File: src/rtl/mult_error_monitor.sv
// mult_error_monitor
// Characterisation stage for 8x8 approximate multipliers. Each accepted
// sample (op_a, op_b, approx_y) is compared against the exact product and
// folded into run statistics: error count, saturating sum of error
// distances, maximum error distance and the operands that first produced it.
// Two-stage pipeline: stage 1 registers the sample and its exact product,
// stage 2 forms the error distance and updates the statistics.
//
// Optional feature macro: ERRMON_BIAS_EN
//   defined   -> bias_sum accumulates signed (approx_y - exact), wrapping
//   undefined -> no bias logic, bias_sum tied to 0
//
// state   | meaning
// --------+----------------------------------------------------------
// S_IDLE  | after reset, waiting for start
// S_RUN   | accepting samples until N_SAMPLES have been taken
// S_DRAIN | two cycles for the last sample to pass through the pipeline
// S_DONE  | statistics final and stable, waiting for start

`timescale 1ns/1ps

module mult_error_monitor #(
    parameter int N_SAMPLES = 65536,
    parameter int ACC_W     = 32
) (
    input  logic             clk,
    input  logic             rst,
    input  logic             start,
    input  logic             in_valid,
    output logic             in_ready,
    input  logic [7:0]       op_a,
    input  logic [7:0]       op_b,
    input  logic [15:0]      approx_y,
    output logic             busy,
    output logic             done,
    output logic [16:0]      err_count,
    output logic [ACC_W-1:0] sum_ed,
    output logic [15:0]      max_ed,
    output logic [7:0]       max_a,
    output logic [7:0]       max_b,
    output logic [ACC_W-1:0] bias_sum
);

    typedef enum logic [1:0] {
        S_IDLE  = 2'd0,
        S_RUN   = 2'd1,
        S_DRAIN = 2'd2,
        S_DONE  = 2'd3
    } state_t;

    localparam logic [16:0] LAST_IDX = 17'(N_SAMPLES - 1);

    state_t           state_q;
    logic [16:0]      cnt_q;
    logic             drain_q;
    logic             in_ready_q;
    logic             busy_q;
    logic             done_q;

    logic             s1_valid_q;
    logic [7:0]       s1_a_q;
    logic [7:0]       s1_b_q;
    logic [15:0]      s1_y_q;
    logic [15:0]      s1_exact_q;

    logic [16:0]      err_count_q;
    logic [ACC_W-1:0] sum_ed_q;
    logic [15:0]      max_ed_q;
    logic [7:0]       max_a_q;
    logic [7:0]       max_b_q;

    logic             accept;
    logic             clear;
    logic [15:0]      ed;
    logic [ACC_W:0]   sum_ext;

    assign accept = in_valid && in_ready_q;
    assign clear  = start && ((state_q == S_IDLE) || (state_q == S_DONE));

    // Run sequencing, sample counter and registered handshake/status outputs
    always_ff @(posedge clk or posedge rst) begin
        if (rst) begin
            state_q    <= S_IDLE;
            cnt_q      <= '0;
            drain_q    <= 1'b0;
            in_ready_q <= 1'b0;
            busy_q     <= 1'b0;
            done_q     <= 1'b0;
        end else begin
            case (state_q)
                S_IDLE, S_DONE: begin
                    if (start) begin
                        state_q    <= S_RUN;
                        cnt_q      <= '0;
                        in_ready_q <= 1'b1;
                        busy_q     <= 1'b1;
                        done_q     <= 1'b0;
                    end
                end
                S_RUN: begin
                    if (accept) begin
                        cnt_q <= cnt_q + 17'd1;
                        if (cnt_q == LAST_IDX) begin
                            state_q    <= S_DRAIN;
                            drain_q    <= 1'b0;
                            in_ready_q <= 1'b0;
                        end
                    end
                end
                S_DRAIN: begin
                    if (drain_q) begin
                        state_q <= S_DONE;
                        busy_q  <= 1'b0;
                        done_q  <= 1'b1;
                    end else begin
                        drain_q <= 1'b1;
                    end
                end
                default: begin
                    state_q    <= S_IDLE;
                    in_ready_q <= 1'b0;
                    busy_q     <= 1'b0;
                    done_q     <= 1'b0;
                end
            endcase
        end
    end

    // Stage 1: capture the accepted sample and its exact product
    always_ff @(posedge clk or posedge rst) begin
        if (rst) begin
            s1_valid_q <= 1'b0;
            s1_a_q     <= '0;
            s1_b_q     <= '0;
            s1_y_q     <= '0;
            s1_exact_q <= '0;
        end else begin
            s1_valid_q <= accept;
            if (accept) begin
                s1_a_q     <= op_a;
                s1_b_q     <= op_b;
                s1_y_q     <= approx_y;
                s1_exact_q <= {8'd0, op_a} * {8'd0, op_b};
            end
        end
    end

    // Stage 2 arithmetic: error distance and widened sum for saturation detect
    always_comb begin
        ed = '0;
        if (s1_exact_q >= s1_y_q) begin
            ed = s1_exact_q - s1_y_q;
        end else begin
            ed = s1_y_q - s1_exact_q;
        end
        sum_ext = {1'b0, sum_ed_q} + {{(ACC_W-15){1'b0}}, ed};
    end

    // Stage 2 statistics; max only moves on a strictly larger distance
    always_ff @(posedge clk or posedge rst) begin
        if (rst) begin
            err_count_q <= '0;
            sum_ed_q    <= '0;
            max_ed_q    <= '0;
            max_a_q     <= '0;
            max_b_q     <= '0;
        end else if (clear) begin
            err_count_q <= '0;
            sum_ed_q    <= '0;
            max_ed_q    <= '0;
            max_a_q     <= '0;
            max_b_q     <= '0;
        end else if (s1_valid_q) begin
            if (ed != 16'd0) begin
                err_count_q <= err_count_q + 17'd1;
            end
            if (sum_ext[ACC_W]) begin
                sum_ed_q <= '1;
            end else begin
                sum_ed_q <= sum_ext[ACC_W-1:0];
            end
            if (ed > max_ed_q) begin
                max_ed_q <= ed;
                max_a_q  <= s1_a_q;
                max_b_q  <= s1_b_q;
            end
        end
    end

`ifdef ERRMON_BIAS_EN
    logic [16:0]      bias_diff;
    logic [ACC_W-1:0] bias_sum_q;

    assign bias_diff = {1'b0, s1_y_q} - {1'b0, s1_exact_q};

    // Signed bias accumulator, two's complement wrap-around
    always_ff @(posedge clk or posedge rst) begin
        if (rst) begin
            bias_sum_q <= '0;
        end else if (clear) begin
            bias_sum_q <= '0;
        end else if (s1_valid_q) begin
            bias_sum_q <= bias_sum_q + ACC_W'($signed(bias_diff));
        end
    end

    assign bias_sum = bias_sum_q;
`else
    assign bias_sum = '0;
`endif

    assign in_ready  = in_ready_q;
    assign busy      = busy_q;
    assign done      = done_q;
    assign err_count = err_count_q;
    assign sum_ed    = sum_ed_q;
    assign max_ed    = max_ed_q;
    assign max_a     = max_a_q;
    assign max_b     = max_b_q;

endmodule

File: config.mk
export PLATFORM = ihp-sg13g2
export DESIGN_NAME = mult_error_monitor
export DESIGN_NICKNAME = d
export VERILOG_FILES = /design/src/rtl/mult_error_monitor.sv
export SDC_FILE = /design/constraint.sdc
export NUM_CORES = 1
export LEC_CHECK = 0
export BUFFER_PORTS_ARGS = -buffer_cell sg13g2_buf_4
export CORE_AREA = 20 20 218 221
export DETAILED_ROUTE_END_ITERATION = 16
export DIE_AREA = 0 0 238 241
export PLACE_DENSITY = 0.85
export SLEW_MARGIN = 5
export SYNTH_ARGS = -nofsm -noshare
export SYNTH_HDL_FRONTEND = slang
export SYNTH_SLANG_ARGS = --single-unit
File: constraint.sdc
create_clock -name clk -period 4.59 [get_ports clk]
set_input_delay 0.6885 -clock clk [delete_from_list [all_inputs] [get_ports clk]]
set_output_delay 0.6885 -clock clk [all_outputs]
set_load 0.02 [all_outputs]
File: ihp-sg13g2_excerpts/config.mk
# From ihp-sg13g2/config.mk (excerpt)
# The design's config.mk overrides what is set with ?=.
export DONT_USE_CELLS += \
sg13g2_lgcp_1 \
sg13g2_sighold \
sg13g2_slgcp_1 \
sg13g2_dfrbp_2
export MIN_ROUTING_LAYER    ?= Metal2
export MAX_ROUTING_LAYER    ?= Metal5
File: ihp-sg13g2_excerpts/tech.lef
# From ihp-sg13g2/lef/sg13g2_tech.lef (excerpt)
LAYER Metal2
  TYPE ROUTING ;
  DIRECTION VERTICAL ;
  PITCH 0.48 ;
  WIDTH 0.20 ;
END Metal2
LAYER Metal3
  TYPE ROUTING ;
  DIRECTION HORIZONTAL ;
  PITCH 0.42 ;
  WIDTH 0.20 ;
END Metal3
LAYER Metal4
  TYPE ROUTING ;
  DIRECTION VERTICAL ;
  PITCH 0.48 ;
  WIDTH 0.20 ;
END Metal4
LAYER Metal5
  TYPE ROUTING ;
  DIRECTION HORIZONTAL ;
  PITCH 0.42 ;
  WIDTH 0.20 ;
END Metal5
# From ihp-sg13g2/lef/sg13g2_stdcell.lef (excerpt)
SITE CoreSite
  CLASS CORE ;
  SIZE 0.48 BY 3.78 ;
END CoreSite
File: ihp-sg13g2_excerpts/setRC.tcl
# From ihp-sg13g2/setRC.tcl (excerpt)
# Resistance in kohm and capacitance in pF, per um of wire. Final timing uses extracted values instead.
set_layer_rc -layer Metal2 -resistance 2.53519E-03 -capacitance 1.69121E-04
set_layer_rc -layer Metal3 -resistance 1.54329E-03 -capacitance 1.82832E-04
set_layer_rc -layer Metal4 -resistance 6.31424E-04 -capacitance 1.66454E-04
set_layer_rc -layer Metal5 -resistance 6.84051E-04 -capacitance 8.57431E-05
set_wire_rc -signal -resistance 2.07259E-03 -capacitance 1.73072E-04
set_wire_rc -clock -resistance 2.48603E-03 -capacitance 1.44812E-04
File: ihp-sg13g2_excerpts/cells.lib
/* Parts of the Liberty data used for synthesis and timing (excerpt, values as in the source).
   Cells: for some kinds of gate, the type with the most instances after synthesis of the first run.
   It also covers part of the worst setup path after synthesis of the first run. Delay tables are
   given for some arcs of that path, cut to the rows and columns near its slews and loads. Where
   several tables fit an arc's edges, the slowest sets its delay; tables that set no delay on this
   path are left out. Further tables are examples, with their first few index points only. Other
   cells, attributes and tables are omitted. */
/* ihp-sg13g2/lib/sg13g2_stdcell_typ_1p20V_25C.lib */
library (sg13g2_stdcell_typ_1p20V_25C) {
  delay_model : table_lookup;
  capacitive_load_unit (1,pf);
  leakage_power_unit : "1pW";
  time_unit : "1ns";
  voltage_unit : "1V";
  input_threshold_pct_fall : 50;
  input_threshold_pct_rise : 50;
  nom_temperature : 25;
  nom_voltage : 1.2;
  output_threshold_pct_fall : 50;
  output_threshold_pct_rise : 50;
  slew_lower_threshold_pct_fall : 20;
  slew_lower_threshold_pct_rise : 20;
  slew_upper_threshold_pct_fall : 80;
  slew_upper_threshold_pct_rise : 80;
  operating_conditions (sg13g2_stdcell_typ_1p20V_25C) {
    process : 1;
    temperature : 25;
    voltage : 1.2;
  }
  power_lut_template (POWER_7x7ds1) {
    variable_1 : input_transition_time;
    variable_2 : total_output_net_capacitance;
  }
  lu_table_template (TIMING_DELAY_7x7ds1) {
    variable_1 : input_net_transition;
    variable_2 : total_output_net_capacitance;
  }
  power_lut_template (passive_POWER_7x1ds1) {
    variable_1 : input_transition_time;
  }
  cell (sg13g2_a21oi_1) {
    area : 9.072;
    pin (Y) {
      direction : "output";
      function : "!((A1*A2)+B1)";
      max_capacitance : 0.3;
      timing () {
        related_pin : "A2";
        timing_sense : negative_unate;
        timing_type : combinational;
        cell_fall (TIMING_DELAY_7x7ds1) {
          index_1 ("0.0966, 0.174");
          index_2 ("0.001, 0.0234, 0.039");
          values ( \
            "0.0725252, 0.175583, 0.240124", \
            "0.0914559, 0.207923, 0.275062" \
          );
        }
      }
    }
    pin (A1) {
      direction : "input";
      capacitance : 0.00301392;
    }
    pin (A2) {
      direction : "input";
      capacitance : 0.00304949;
    }
    pin (B1) {
      direction : "input";
      capacitance : 0.00287829;
    }
  }
  cell (sg13g2_buf_1) {
    area : 7.2576;
    cell_leakage_power : 110.317;
    pin (X) {
      direction : "output";
      function : "A";
      max_capacitance : 0.3;
      timing () {
        related_pin : "A";
        timing_sense : positive_unate;
        timing_type : combinational;
        cell_fall (TIMING_DELAY_7x7ds1) {
          index_1 ("0.0186, 0.0966, 0.174");
          index_2 ("0.001, 0.0234");
          values ( \
            "0.0526983, 0.107891", \
            "0.0854813, 0.142136", \
            "0.105421, 0.163464" \
          );
        }
      }
    }
    pin (A) {
      direction : "input";
      capacitance : 0.00226339;
    }
  }
  cell (sg13g2_dfrbpq_1) {
    area : 48.9888;
    cell_leakage_power : 510.516;
    pin (Q) {
      direction : "output";
      function : "IQ";
      max_capacitance : 0.3;
    }
    pin (CLK) {
      direction : "input";
      capacitance : 0.00276968;
      internal_power () {
        rise_power (passive_POWER_7x1ds1) {
          index_1 ("0.0186, 0.0966");
          values ( \
            "0.0110468, 0.0106605" \
          );
        }
      }
    }
    pin (D) {
      direction : "input";
      capacitance : 0.00141962;
    }
    pin (RESET_B) {
      direction : "input";
      capacitance : 0.00508666;
    }
    ff (IQ,IQN) {
      clear : "RESET_B'";
      clocked_on : "CLK";
      next_state : "D";
    }
  }
  cell (sg13g2_mux2_1) {
    area : 18.144;
    pin (X) {
      direction : "output";
      function : "(!S*A0)+(S*A1)";
      max_capacitance : 0.3;
      timing () {
        related_pin : "S";
        timing_sense : negative_unate;
        timing_type : combinational;
        when : "(A0 * !A1)";
        cell_fall (TIMING_DELAY_7x7ds1) {
          index_1 ("0.0966, 0.174");
          index_2 ("0.001, 0.0234");
          values ( \
            "0.171992, 0.237997", \
            "0.193266, 0.259153" \
          );
        }
      }
    }
    pin (A0) {
      direction : "input";
      capacitance : 0.00278055;
    }
    pin (A1) {
      direction : "input";
      capacitance : 0.00288461;
    }
    pin (S) {
      direction : "input";
      capacitance : 0.00505031;
    }
  }
  cell (sg13g2_nand2_1) {
    area : 7.2576;
    cell_leakage_power : 81.2456;
    pin (Y) {
      direction : "output";
      function : "!(A*B)";
      max_capacitance : 0.3;
    }
    pin (A) {
      direction : "input";
      capacitance : 0.00288593;
    }
    pin (B) {
      direction : "input";
      capacitance : 0.00297812;
    }
  }
  cell (sg13g2_nand3_1) {
    area : 9.072;
    pin (Y) {
      direction : "output";
      function : "!(A*B*C)";
      max_capacitance : 0.3;
      timing () {
        related_pin : "B";
        timing_sense : negative_unate;
        timing_type : combinational;
        cell_rise (TIMING_DELAY_7x7ds1) {
          index_1 ("0.0186, 0.0966");
          index_2 ("0.001, 0.0234");
          values ( \
            "0.0295372, 0.0930953", \
            "0.057047, 0.136423" \
          );
        }
      }
    }
    pin (A) {
      direction : "input";
      capacitance : 0.00287977;
    }
    pin (B) {
      direction : "input";
      capacitance : 0.00300949;
    }
    pin (C) {
      direction : "input";
      capacitance : 0.00297917;
    }
  }
  cell (sg13g2_nor2_1) {
    area : 7.2576;
    pin (Y) {
      direction : "output";
      function : "!(A+B)";
      max_capacitance : 0.3;
      timing () {
        related_pin : "A";
        timing_sense : negative_unate;
        timing_type : combinational;
        cell_rise (TIMING_DELAY_7x7ds1) {
          index_1 ("0.0186, 0.0966");
          index_2 ("0.001, 0.0234");
          values ( \
            "0.0419479, 0.172917", \
            "0.0656106, 0.20404" \
          );
        }
      }
    }
    pin (A) {
      direction : "input";
      capacitance : 0.00304068;
    }
    pin (B) {
      direction : "input";
      capacitance : 0.00291906;
    }
  }
  cell (sg13g2_o21ai_1) {
    area : 9.072;
    cell_leakage_power : 126.64;
    pin (Y) {
      direction : "output";
      function : "!((A1+A2)*B1)";
      max_capacitance : 0.3;
      timing () {
        related_pin : "A2";
        timing_sense : negative_unate;
        timing_type : combinational;
        cell_fall (TIMING_DELAY_7x7ds1) {
          index_1 ("0.0186, 0.0966");
          index_2 ("0.001, 0.0234, 0.039");
          values ( \
            "0.0393224, 0.133673, 0.19786", \
            "0.0625656, 0.168741, 0.233757" \
          );
        }
      }
      internal_power () {
        related_pin : "B1";
        rise_power (POWER_7x7ds1) {
          index_1 ("0.0186, 0.0966, 0.174");
          index_2 ("0.001, 0.0234, 0.039");
          values ( \
            "0.00172614, 0.00224959, 0.00224182", \
            "0.00156982, 0.00200902, 0.00204874", \
            "0.00172095, 0.00186158, 0.00200056" \
          );
        }
      }
    }
    pin (A1) {
      direction : "input";
      capacitance : 0.00337155;
    }
    pin (A2) {
      direction : "input";
      capacitance : 0.0033406;
    }
    pin (B1) {
      direction : "input";
      capacitance : 0.00320963;
    }
  }
  cell (sg13g2_xnor2_1) {
    area : 14.5152;
    pin (Y) {
      direction : "output";
      function : "!(A^B)";
      max_capacitance : 0.3;
      timing () {
        related_pin : "A";
        timing_sense : positive_unate;
        timing_type : combinational;
        when : "B";
        cell_fall (TIMING_DELAY_7x7ds1) {
          index_1 ("0.0186, 0.0966, 0.174");
          index_2 ("0.001, 0.0234");
          values ( \
            "0.071193, 0.16795", \
            "0.106734, 0.203694", \
            "0.130174, 0.227612" \
          );
        }
      }
    }
    pin (A) {
      direction : "input";
      capacitance : 0.00562179;
    }
    pin (B) {
      direction : "input";
      capacitance : 0.00508831;
    }
  }
}
==> Use of the excerpt's cells after synthesis of the first run <==
{ "synth_cells_by_type": {"columns": ["lib_cell", "count", "total_area_um2"], "rows": [
  ["nand2_1", 181, 1313.6],
  ["buf_1", 177, 1284.6],
  ["o21ai_1", 164, 1487.8],
  ["dfrbpq_1", 153, 7495.3],
  ["a21oi_1", 132, 1197.5],
  ["nor2_1", 117, 849.1],
  ["xnor2_1", 104, 1509.6],
  ["nand3_1", 55, 499.0],
  ["mux2_1", 46, 834.6],
  ["types not in the excerpt (32)", 648, 7129.4],
  ["all cells", 1777, 23600.5]
]} }

==> Cell delays on the worst setup path before layout of the first run <==
Ideal clock, no wire load.
{ "synth_path_start": {"path_kind": "input -> register", "port_arrival_ns": 0.6885} }
{ "synth_arcs": {"columns": ["lib_cell", "pins", "edges", "input_slew_ns", "load_cap_pF", "cell_delay_ns", "t_out_ns"], "rows": [
  ["buf_1", "A->X", "rise->rise", 0.0000, 0.0325, 0.1326, 0.8211],
  ["nand2_1", "B->Y", "rise->fall", 0.1402, 0.0051, 0.0886, 0.9097],
  ["xnor2_1", "B->Y", "fall->rise", 0.0578, 0.0023, 0.0692, 0.9789],
  ["buf_1", "A->X", "rise->rise", 0.0559, 0.0256, 0.1377, 1.1166],
  ["mux2_1", "S->X", "rise->fall", 0.1127, 0.0022, 0.1800, 1.2966],
  ["buf_1", "A->X", "fall->fall", 0.0334, 0.0193, 0.1042, 1.4008],
  ["xnor2_1", "A->Y", "fall->fall", 0.0679, 0.0051, 0.1113, 1.5121],
  ["xnor2_1", "B->Y", "fall->fall", 0.0581, 0.0146, 0.1441, 1.6562],
  ["or3_1", "A->X", "fall->fall", 0.1082, 0.0022, 0.1669, 1.8232],
  ["buf_1", "A->X", "fall->fall", 0.0323, 0.0087, 0.0775, 1.9006],
  ["a22oi_1", "B2->Y", "fall->rise", 0.0371, 0.0035, 0.0706, 1.9713],
  ["o21ai_1", "A2->Y", "rise->fall", 0.0786, 0.0116, 0.1062, 2.0775],
  ["a221oi_1", "A1->Y", "fall->rise", 0.0886, 0.0027, 0.1472, 2.2248],
  ["buf_2", "A->X", "rise->rise", 0.1046, 0.0130, 0.1147, 2.3395],
  ["o21ai_1", "A2->Y", "rise->fall", 0.0415, 0.0088, 0.0800, 2.4195],
  ["a221oi_1", "B2->Y", "fall->rise", 0.0752, 0.0062, 0.1749, 2.5944],
  ["a21oi_1", "A2->Y", "rise->fall", 0.1482, 0.0064, 0.1119, 2.7062],
  ["nor2_1", "A->Y", "fall->rise", 0.0707, 0.0108, 0.1170, 2.8232],
  ["mux2_1", "S->X", "rise->fall", 0.1094, 0.0056, 0.1892, 3.0124],
  ["a21o_1", "A2->X", "fall->fall", 0.0436, 0.0029, 0.1161, 3.1284],
  ["nand3_1", "B->Y", "fall->rise", 0.0275, 0.0014, 0.0339, 3.1623]
]} }
{ "synth_path_end": {"t_arrival_ns": 3.1623, "required_ns": 4.4681, "slack_ns": 1.3058} }

==> flow_summary.yaml, run 1 <==
run_status:
  status: "finished, violations left"
  violations: "max-fanout violations"
worst_hold_path:
  hold_class: "reg -> reg"
  hold_depth: 2
  hold_end: "s1_a_q[2]$_DFFE_PP0P_"
  min_from: "s1_a_q[2]$_DFFE_PP0P_"
pwr:
  p_leak_nw: 987
  p_per_area_mw_per_mm2: 380
  power.total_mw: 9.77
  peakVddDrop_mv: 9.54
critical_path:
  slowest_delay_ns: 0.39
  r2r_cells: 18
  crit_type: "reg -> reg"
  start_kind: "flop"
  path_delay_family: "compound AO/OA/AOI/OAI gates"
  crit_chain: "xnor2_1 -> and3_1 -> a221oi_1 -> o21ai_1 -> a21oi_2 -> buf_2 -> mux2_1 -> xnor2_1 -> a21oi_1 -> a221oi_1 -> a21oi_2 -> a221oi_1 -> nand4_1 -> a21oi_2 -> buf_1 -> buf_1 -> o21ai_1 -> a221oi_1"
  worst-path-buf-inv: 3
  worstPathRequired_ns: 4.82
  critPathCaptureType: "flop"
  cp_max_fo: 8
  slowest_stage: "a221oi_1"
  r2r_slack_ns: 0.39
  critPathArrivalTime_ns: 4.43
  crit_top_cell: "a221oi_1"
  r2r_end: "sum_ed[9]$_DFFE_PP0P_"
  regToRegStartpoint: "s1_exact_q[3]$_DFFE_PP0P_"
floorplan:
  rows: 52
  io_pins: 152
  die-area_sq_mm: 0.0574
  num_tap_cells: 0
  initial_core_util_pct: 60.7
  dieWidth_um: 238
  chipHeight_um: 241
  core_sq_mm: 0.0389
yosys:
  synth_xor_xnor_area_share_pct: 9.04
  seq_area_frac_synth_pct: 31.8
  yosys.area.top_type: "dfrbpq_1"
  syn_inst: 1777
  synth_compound_area_share_pct: 18.4
  synth_ff_type: "dfrbpq_1"
  synth-seq-cells: 153
  synth_top_area_share_pct: 31.8
  synth_area_sq_mm: 0.0236
  synthTopCellsByArea: "dfrbpq_1 32%, xnor2_1 6.4%, o21ai_1 6.3%, nand2_1 5.6%, buf_1 5.4%"
  synthMuxAreaShare_pct: 3.62
  syn_area_per_cell_sq_um: 13.3
  synth-simple-area-share_pct: 26.2
  synth.distinct_cells: 41
  ys_warn_count: 1
  synth_comb_area_leader: "simple AND/OR/NAND/NOR gates"
drt:
  firstDrtPassIters: 5
  vias_per_cell: 6.71
  drtIter0Drc: 944
  ant_nets: 0
  drt_wl_total_um: 48600
  drcViolationCount: 0
  post_drt_wl_per_cell_um: 26.2
  via_count: 12500
sta:
  tns_ns: 0
  tightest_slew_ns: 0.410
  slew_headroom_pct: 83.6
  fmax_ghz: 0.238
  whs_ns: 0.291
  hold_viol: 0
  rsz0062_at_grt: "no"
  fin_ws_ns: 0.391
  final-setup-viol-count: 0
  period_minus_slack_ns: 4.20
  drv_fanout: 1
  fin_crit_sh_pct: 91.5
  maxSlewViolCount: 0
  clock_skew_ns: 0.0226
place:
  port_buffers: 119
  gp_congestion: 0.530
  place_area_sq_mm: 0.0242
  dp_slack_ns: 0.567
  dp.final_hpwl_um: 37900
cells_and_area:
  diodes: 0
  drive_gt1_share_pct: 10.7
  syn_to_final_growth_pct: 8.93
  final_common_cell: "nand2_1"
  final_cell_area_sq_mm: 0.0257
  final_nets: 1886
  layout_common_cells: "181 x nand2_1, 164 x o21ai_1, 153 x dfrbpq_1"
cts:
  clk_path_buf_depth: 3
  h-tree-depth: 5
  cts_tree: "built"
  cts_setup_buffers: 0
  clkSlewWorstSetupHoldPaths_ns: 0.03
  post_cts_resized: 0
  clkSinkCount: 153
  ctsHoldBuffers: 0
  numCtsBuffers: 49
  cts_root_buffer: "buf_8"
  worstSkewPairLatency_ns: 0.38
run:
  max_cap_violations: 0
grt:
  grt_max_degree: 17
  grt_pass1_vias: 11800
  grt_remaining_overflow: 0
  grt_usage_pct: 11.0
  antenna_found_initial: 0
  grt_pass1_wl_um: 76700
==> cell families after synthesis <==
family / Yosys count
DFF: 153
xor gates and xnor gates: 147
other: 1
AOI/OAI and AO/OA: 422
and+or+nand+nor: 697
muxes: 47
buffers and inverters: 310
==> per-stage QoR <==
stage | util [%] | std cells
2_1_floorplan | - | 1808
3_3_place_gp | 62.2 | 1799
3_5_place_dp | 62.2 | 1799
4_1_cts | 66.1 | 1855
5_1_grt | 66.1 | 1855
6_report | 66.1 | 1855
==> how the worst max path moves through the flow <==
stage / start / depth (start not counted) / endpoint / slack [ns]
6_report: s1_exact_q[3]$_DFFE_PP0P_ / 18 / sum_ed[9]$_DFFE_PP0P_ / 0.39
5_1_grt: s1_exact_q[3]$_DFFE_PP0P_ / 18 / sum_ed[9]$_DFFE_PP0P_ / 0.11
4_1_cts: s1_exact_q[3]$_DFFE_PP0P_ / 18 / sum_ed[9]$_DFFE_PP0P_ / 0.50
3_5_place_dp: s1_exact_q[3]$_DFFE_PP0P_ / 18 / sum_ed[6]$_DFFE_PP0P_ / 0.57
3_3_place_gp: s1_exact_q[3]$_DFFE_PP0P_ / 18 / sum_ed[3]$_DFFE_PP0P_ / 0.76
2_1_floorplan: rst / 1 / busy$_DFFE_PP0P_ / 1.09
==> where the power goes <==
group / internal [mW] / switching (mW) / total [mW]
clock: 1.04 / 0.478 / 1.52
sequential: 2.49 / 0.337 / 2.82
combinational: 2.17 / 3.26 / 5.43
==> worst reg2reg max path: stages (launching register included) <==
cell	delay, ns
dfrbpq_1	0.23
xnor2_1	0.24
and3_1	0.22
a221oi_1	0.14
o21ai_1	0.34
a21oi_2	0.22
buf_2	0.18
mux2_1	0.16
xnor2_1	0.24
a21oi_1	0.17
a221oi_1	0.23
a21oi_2	0.14
a221oi_1	0.40
nand4_1	0.31
a21oi_2	0.12
buf_1	0.18
buf_1	0.22
o21ai_1	0.13
a221oi_1	0.17
==> cells in the mapped netlist, types with 4 or more instances <==
master    count
and3_1       18
buf_4        16
nand2b_1     54
or2_1        28
nor4_1       12
inv_1        66
and3_2        4
a21o_1       31
mux2_1       46
nand3_1      55
nand3b_1      5
a21oi_2       5
nor3_1       41
and2_1       74
a21oi_1     132
a221oi_1     59
buf_1       177
nor2b_1      39
nand4_1      27
a22oi_1      31
buf_8        15
xnor2_1     104
o21ai_1     164
nor3_2        8
xor2_1       43
dfrbpq_1    153
nand2_1     181
and4_1       16
buf_2        33
or3_1         8
nor2_1      117
==> routing by layer <==
metal   wire length, um  part of all wire (%)  GRT usage (%)
Metal5               55                  0.11              0
Metal4             3200                   6.6          0.726
Metal3            20100                    41           16.2
Metal2            25200                    52           28.6
==> state kept, by name, indices dropped and copies added, names as in the netlist <==
register and flops:
busy 1, cnt_q 17, done 1, drain_q 1, err_count 17, in_ready 1
max_a 8, max_b 8, max_ed 16, s1_a_q 8, s1_b_q 8, s1_exact_q 16
s1_valid_q 1, s1_y_q 16, state_q 2, sum_ed 32
==> area by class of cell <==
cell class                 instances  area (sq um)
fill                            1966         13200
clock buffer                      49          1500
multi-input combinational       1313         13500
clock inverter                     7          38.1
sequential                       153          7500
inverter                          68           374
tie                               32           232
timing repair buffer             233          2560
Power figures use the tool's default switching activity.
==> run 2, diff against run 1 <==
--- a/config.mk
+++ b/config.mk
@@ -6,9 +6,9 @@
 export NUM_CORES = 1
 export LEC_CHECK = 0
 export BUFFER_PORTS_ARGS = -buffer_cell sg13g2_buf_4
-export CORE_AREA = 20 20 218 221
+export CORE_AREA = 20 20 182 265
 export DETAILED_ROUTE_END_ITERATION = 16
-export DIE_AREA = 0 0 238 241
+export DIE_AREA = 0 0 202 285
 export PLACE_DENSITY = 0.85
 export SLEW_MARGIN = 5
 export SYNTH_ARGS = -nofsm -noshare
==> flow_summary.yaml, run 2 (synthesis results as in run 1) <==
pwr:
  peakVddDrop_mv: 27.9
  swShare_pct: 41.7
  power_frac_clock_pct: 15.4
  p_leak_nw: 1010
  seq_power_share_pct: 28.9
  combinationalPowerShare_pct: 55.6
  p_per_area_mw_per_mm2: 380
  switching_power_mw: 4.07
  intPower_mw: 5.69
grt:
  grt_pass1_wl_um: 75400
  use_metal3_pct: 15.1
  grt_use_metal2_pct: 29.4
  antenna_found_initial: 0
  grt_most_used_layer: "Metal2"
  grt_pass1_vias: 11500
  grt_max_degree: 17
  use_metal4_pct: 0.919
  grt_usage_pct: 10.9
  grt_remaining_overflow: 0
drt:
  ant_nets: 0
  via_count: 12500
  drtIter0Drc: 893
  firstDrtPassIters: 5
  drcViolationCount: 0
  vias_per_cell: 6.71
  post_drt_wl_per_cell_um: 26.0
  drt_wl_total_um: 48200
sta:
  tightest_slew_ns: 0.404
  tns_ns: 0
  fmax_ghz: 0.248
  whs_ns: 0.296
  maxSlewViolCount: 0
  final-setup-viol-count: 0
  drv_fanout: 1
  period_minus_slack_ns: 4.03
  hold_viol: 0
  fin_crit_sh_pct: 87.8
  clock_skew_ns: 0.0122
  slew_headroom_pct: 83.9
  rsz0062_at_grt: "no"
cts:
  ctsHoldBuffers: 0
  numCtsBuffers: 49
  worstSkewPairLatency_ns: 0.37
  cts_setup_buffers: 0
  cts_tree: "built"
  clkSlewWorstSetupHoldPaths_ns: 0.03
  clkSinkCount: 153
  clk_path_buf_depth: 3
  cts_root_buffer: "buf_8"
  post_cts_resized: 0
  h-tree-depth: 5
floorplan:
  num_tap_cells: 0
  core_sq_mm: 0.0391
  chipHeight_um: 285
  die-area_sq_mm: 0.0576
  dieWidth_um: 202
  rows: 64
  initial_core_util_pct: 60.3
  io_pins: 152
place:
  dpl.cell_count: 1801
  gp_congestion: 0.544
  dp.final_hpwl_um: 37800
  port_buffers: 119
cells_and_area:
  layoutNonFillerInstCount: 1857
  syn_to_final_growth_pct: 9.00
  final_nets: 1888
  final_common_cell: "nand2_1"
  drive_gt1_share_pct: 10.7
  diodes: 0
  layout_common_cells: "181 x nand2_1, 164 x o21ai_1, 153 x dfrbpq_1"
  largest_register_ffs: 32
critical_path:
  critPathCaptureType: "flop"
  start_kind: "flop"
  crit_chain: "xnor2_1 -> and3_1 -> a221oi_1 -> o21ai_1 -> a21o_1 -> buf_1 -> a21oi_1 -> or2_1 -> a221oi_1 -> a21oi_2 -> a221oi_1 -> nand4_1 -> a21oi_2 -> buf_2 -> buf_2 -> and3_2 -> a221oi_1"
  path_delay_family: "compound AO/OA/AOI/OAI gates"
  r2r_slack_ns: 0.56
  crit_start: "s1_exact_q[3]$_DFFE_PP0P_"
  slowest_stage: "a221oi_1"
  cp_num_cells: 17
  r2r_end: "sum_ed[23]$_DFFE_PP0P_"
  r2r_cells: 17
  slowest_delay_ns: 0.39
  critPathArrivalTime_ns: 4.25
  regToRegStartpoint: "s1_exact_q[3]$_DFFE_PP0P_"
  cp_max_fo: 8
  crit_end: "sum_ed[23]$_DFFE_PP0P_"
  worst-path-buf-inv: 3
  crit_top_cell: "a221oi_1"
  worstPathRequired_ns: 4.81
  crit_type: "reg -> reg"
worst_hold_path:
  hold_depth: 2
  hold_class: "reg -> reg"
run:
  max_cap_violations: 0
run_status:
  violations: "max-fanout violations"
  status: "finished, violations left"
-- run 2: cell count changes in the layout (fill, tap and decap cells not counted), sizes merged --
cell,change
buf,+2
-- run 2: worst min-delay path by stage --
stage                               start               endpoint  slack [ns]
global route        s1_a_q[3]$_DFFE_PP0P_   max_a[3]$_DFFE_PP0P_        0.28
finish              s1_b_q[7]$_DFFE_PP0P_   max_b[7]$_DFFE_PP0P_        0.30
floorplan           s1_a_q[2]$_DFFE_PP0P_  s1_a_q[2]$_DFFE_PP0P_        0.26
detailed placement  s1_a_q[7]$_DFFE_PP0P_  s1_a_q[7]$_DFFE_PP0P_        0.29
CTS                 s1_b_q[7]$_DFFE_PP0P_   max_b[7]$_DFFE_PP0P_        0.26
global placement    s1_a_q[5]$_DFFE_PP0P_  s1_a_q[5]$_DFFE_PP0P_        0.27
-- run 2: metrics by stage --
step | util [%] | cell area, sq um | power, mW | setup WS (ns)
floorplan | - | 23800 | 7.43 | 1.09
global placement | 61.8 | 24200 | 7.94 | 0.845
detailed placement | 61.8 | 24200 | 8.11 | 0.680
CTS | 65.7 | 25700 | 9.68 | 0.673
global route | 65.7 | 25700 | 10.4 | 0.288
finish | 65.7 | 25700 | 9.77 | 0.561
-- run 2: final cells by class --
type	count	area, sq um
clock buffers	49	1500
clock inverters	7	38.1
fillers	1943	13400
inverters	68	374
multi-input cells	1313	13500
flip-flops and latches	153	7500
tie cells	32	232
repair buffers	235	2570
-- run 2: routing by layer --
layer | share of wire, % | routed length, um | vias to the layer above
Metal3 | 40 | 19300 | 589
Metal2 | 52 | 25000 | 5646
Metal5 | 0.17 | 84 | -
Metal4 | 8.0 | 3850 | 9
Metal1 | - | - | 6221
-- run 2: power by group through the flow --
stage / Sequential, mW / Combinational [mW] / Clock [mW]
finish: 2.83 / 5.43 / 1.51
global placement: 2.82 / 5.11 / 0
detailed placement: 2.84 / 5.27 / 0
CTS: 2.83 / 5.33 / 1.52
global route: 2.88 / 5.95 / 1.58
floorplan: 2.76 / 4.67 / 0
-- run 2: worst reg2reg max path, stage delays in order (launching register included) --
cell and delay (ns):
dfrbpq_1 0.24, xnor2_1 0.24, and3_1 0.21, a221oi_1 0.15, o21ai_1 0.37, a21o_1 0.30, buf_1 0.21, a21oi_1 0.10
or2_1 0.22, a221oi_1 0.26, a21oi_2 0.15, a221oi_1 0.40, nand4_1 0.31, a21oi_2 0.20, buf_2 0.16, buf_2 0.13
and3_2 0.16, a221oi_1 0.07
==> run 3, diff against run 2 <==
--- a/config.mk
+++ b/config.mk
@@ -5,10 +5,10 @@
 export SDC_FILE = /design/constraint.sdc
 export NUM_CORES = 1
 export LEC_CHECK = 0
-export BUFFER_PORTS_ARGS = -buffer_cell sg13g2_buf_4
-export CORE_AREA = 20 20 182 265
+export CORE_AREA = 20 20 177 258
 export DETAILED_ROUTE_END_ITERATION = 16
-export DIE_AREA = 0 0 202 285
+export DIE_AREA = 0 0 197 278
+export DONT_BUFFER_PORTS = 1
 export PLACE_DENSITY = 0.85
 export SLEW_MARGIN = 5
 export SYNTH_ARGS = -nofsm -noshare
==> flow_summary.yaml, run 3 (synthesis results as in run 1) <==
cts:
  clkSinkCount: 153
  h-tree-depth: 5
  cts_tree: "built"
  cts_setup_buffers: 0
  numCtsBuffers: 49
  clkSlewWorstSetupHoldPaths_ns: 0.03
  ctsHoldBuffers: 0
  post_cts_resized: 0
  clk_path_buf_depth: 3
  worstSkewPairLatency_ns: 0.37
  cts_root_buffer: "buf_8"
drt:
  drt_wl_total_um: 47400
  via_count: 12000
  ant_nets: 0
  firstDrtPassIters: 4
  post_drt_wl_per_cell_um: 27.7
  drtIter0Drc: 796
  vias_per_cell: 7.02
  drcViolationCount: 0
floorplan:
  dieWidth_um: 197
  io_pins: 152
  initial_core_util_pct: 64.4
  die-area_sq_mm: 0.0548
  core_sq_mm: 0.0367
  rows: 62
  chipHeight_um: 278
  num_tap_cells: 0
critical_path:
  worstPathRequired_ns: 4.82
  crit_type: "reg -> reg"
  start_kind: "flop"
  cp_max_fo: 8
  critPathCaptureType: "flop"
  critPathArrivalTime_ns: 4.38
grt:
  antenna_found_initial: 0
  grt_pass1_vias: 11200
  grt_remaining_overflow: 0
  grt_max_degree: 23
  grt_use_metal2_pct: 29.8
  grt_pass1_wl_um: 73700
  use_metal4_pct: 1.22
  use_metal3_pct: 16.0
  grt_usage_pct: 11.3
  grt_most_used_layer: "Metal2"
sta:
  drv_fanout: 1
  rsz0062_at_grt: "no"
  tightest_slew_ns: 0.412
  fin_crit_sh_pct: 90.6
  fmax_ghz: 0.241
  hold_viol: 0
  tns_ns: 0
  clock_skew_ns: 0.00958
  period_minus_slack_ns: 4.16
  final-setup-viol-count: 0
  fin_ws_ns: 0.433
  slew_headroom_pct: 83.6
  maxSlewViolCount: 0
cells_and_area:
  layout_common_cells: "181 x nand2_1, 164 x o21ai_1, 153 x dfrbpq_1"
  final_nets: 1744
  finish.utilization_pct: 64.9
  final_common_cell: "nand2_1"
  largest_register_ffs: 32
  diodes: 0
  drive_gt1_share_pct: 4.61
  syn_to_final_growth_pct: 0.907
place:
  dp_slack_ns: 0.515
  port_buffers: 0
  gp_congestion: 0.539
  dp.final_hpwl_um: 37000
run_status:
  violations: "max-fanout violations"
  status: "finished, violations left"
run:
  max_cap_violations: 0
worst_hold_path:
  hold_class: "reg -> reg"
-- run 3: changes by cell type in the layout (fill, tap and decap cells not counted), sizes merged --
cell,change
buf,-144
-- run 3: area by class of cell --
| type | instances | area (sq um) |
|---|---|---|
| Timing Repair Buffer | 91 | 662 |
| Multi-Input combinational cell | 1313 | 13500 |
| Tie cell | 32 | 232 |
| Clock buffer | 49 | 1500 |
| Fill cell | 1845 | 12900 |
| Clock inverter | 7 | 38.1 |
| Inverter | 68 | 374 |
| Sequential cell | 153 | 7500 |
-- run 3: worst paths after layout --
kind / start / end / slack, ns / cells past startpoint
worst max-delay path: s1_exact_q[3]$_DFFE_PP0P_ / sum_ed[2]$_DFFE_PP0P_ / 0.43 / 18
worst min-delay path: s1_exact_q[10]$_DFFE_PP0P_ / s1_exact_q[10]$_DFFE_PP0P_ / 0.29 / 2
worst max register to register: s1_exact_q[3]$_DFFE_PP0P_ / sum_ed[2]$_DFFE_PP0P_ / 0.43 / 18
worst min register to register: s1_exact_q[10]$_DFFE_PP0P_ / s1_exact_q[10]$_DFFE_PP0P_ / 0.29 / 2
max in group asynchronous: rst / s1_y_q[1]$_DFFE_PP0P_ / 2.72 / 6
min in group asynchronous: rst / sum_ed[29]$_DFFE_PP0P_ / 0.75 / 2
-- run 3: critical path, cell delays in order (launching register included) --
cell      delay (ns)
dfrbpq_1        0.23
xnor2_1         0.24
and3_1          0.22
a221oi_1        0.15
o21ai_1         0.33
a21o_1          0.28
buf_1           0.21
mux2_2          0.24
xnor2_1         0.22
a221oi_1        0.13
o21ai_1         0.11
a21oi_2         0.13
a221oi_1        0.40
nand4_1         0.32
a21oi_2         0.18
buf_1           0.17
buf_1           0.21
o21ai_1         0.12
a221oi_1        0.13
-- run 3: routing by layer --
layer / wire [um] / vias to the layer above
Metal1: - / 5940
Metal2: 23900 / 5442
Metal3: 19200 / 630
Metal4: 4230 / 12
Metal5: 65 / -
-- run 3: stage by stage --
| step | instances | area [sq um] | hold WS (ns) |
|---|---|---|---|
| floorplan | 1808 | 23800 | 0.263 |
| global placement | 1657 | 22300 | 0.271 |
| detailed placement | 1657 | 22300 | 0.278 |
| CTS | 1713 | 23800 | 0.285 |
| global route | 1713 | 23800 | 0.311 |
| finish | 1713 | 23800 | 0.285 |
Power of run 3 is not shown: default switching activity piles up to over one toggle a cycle in this logic, so the estimate is an artifact.
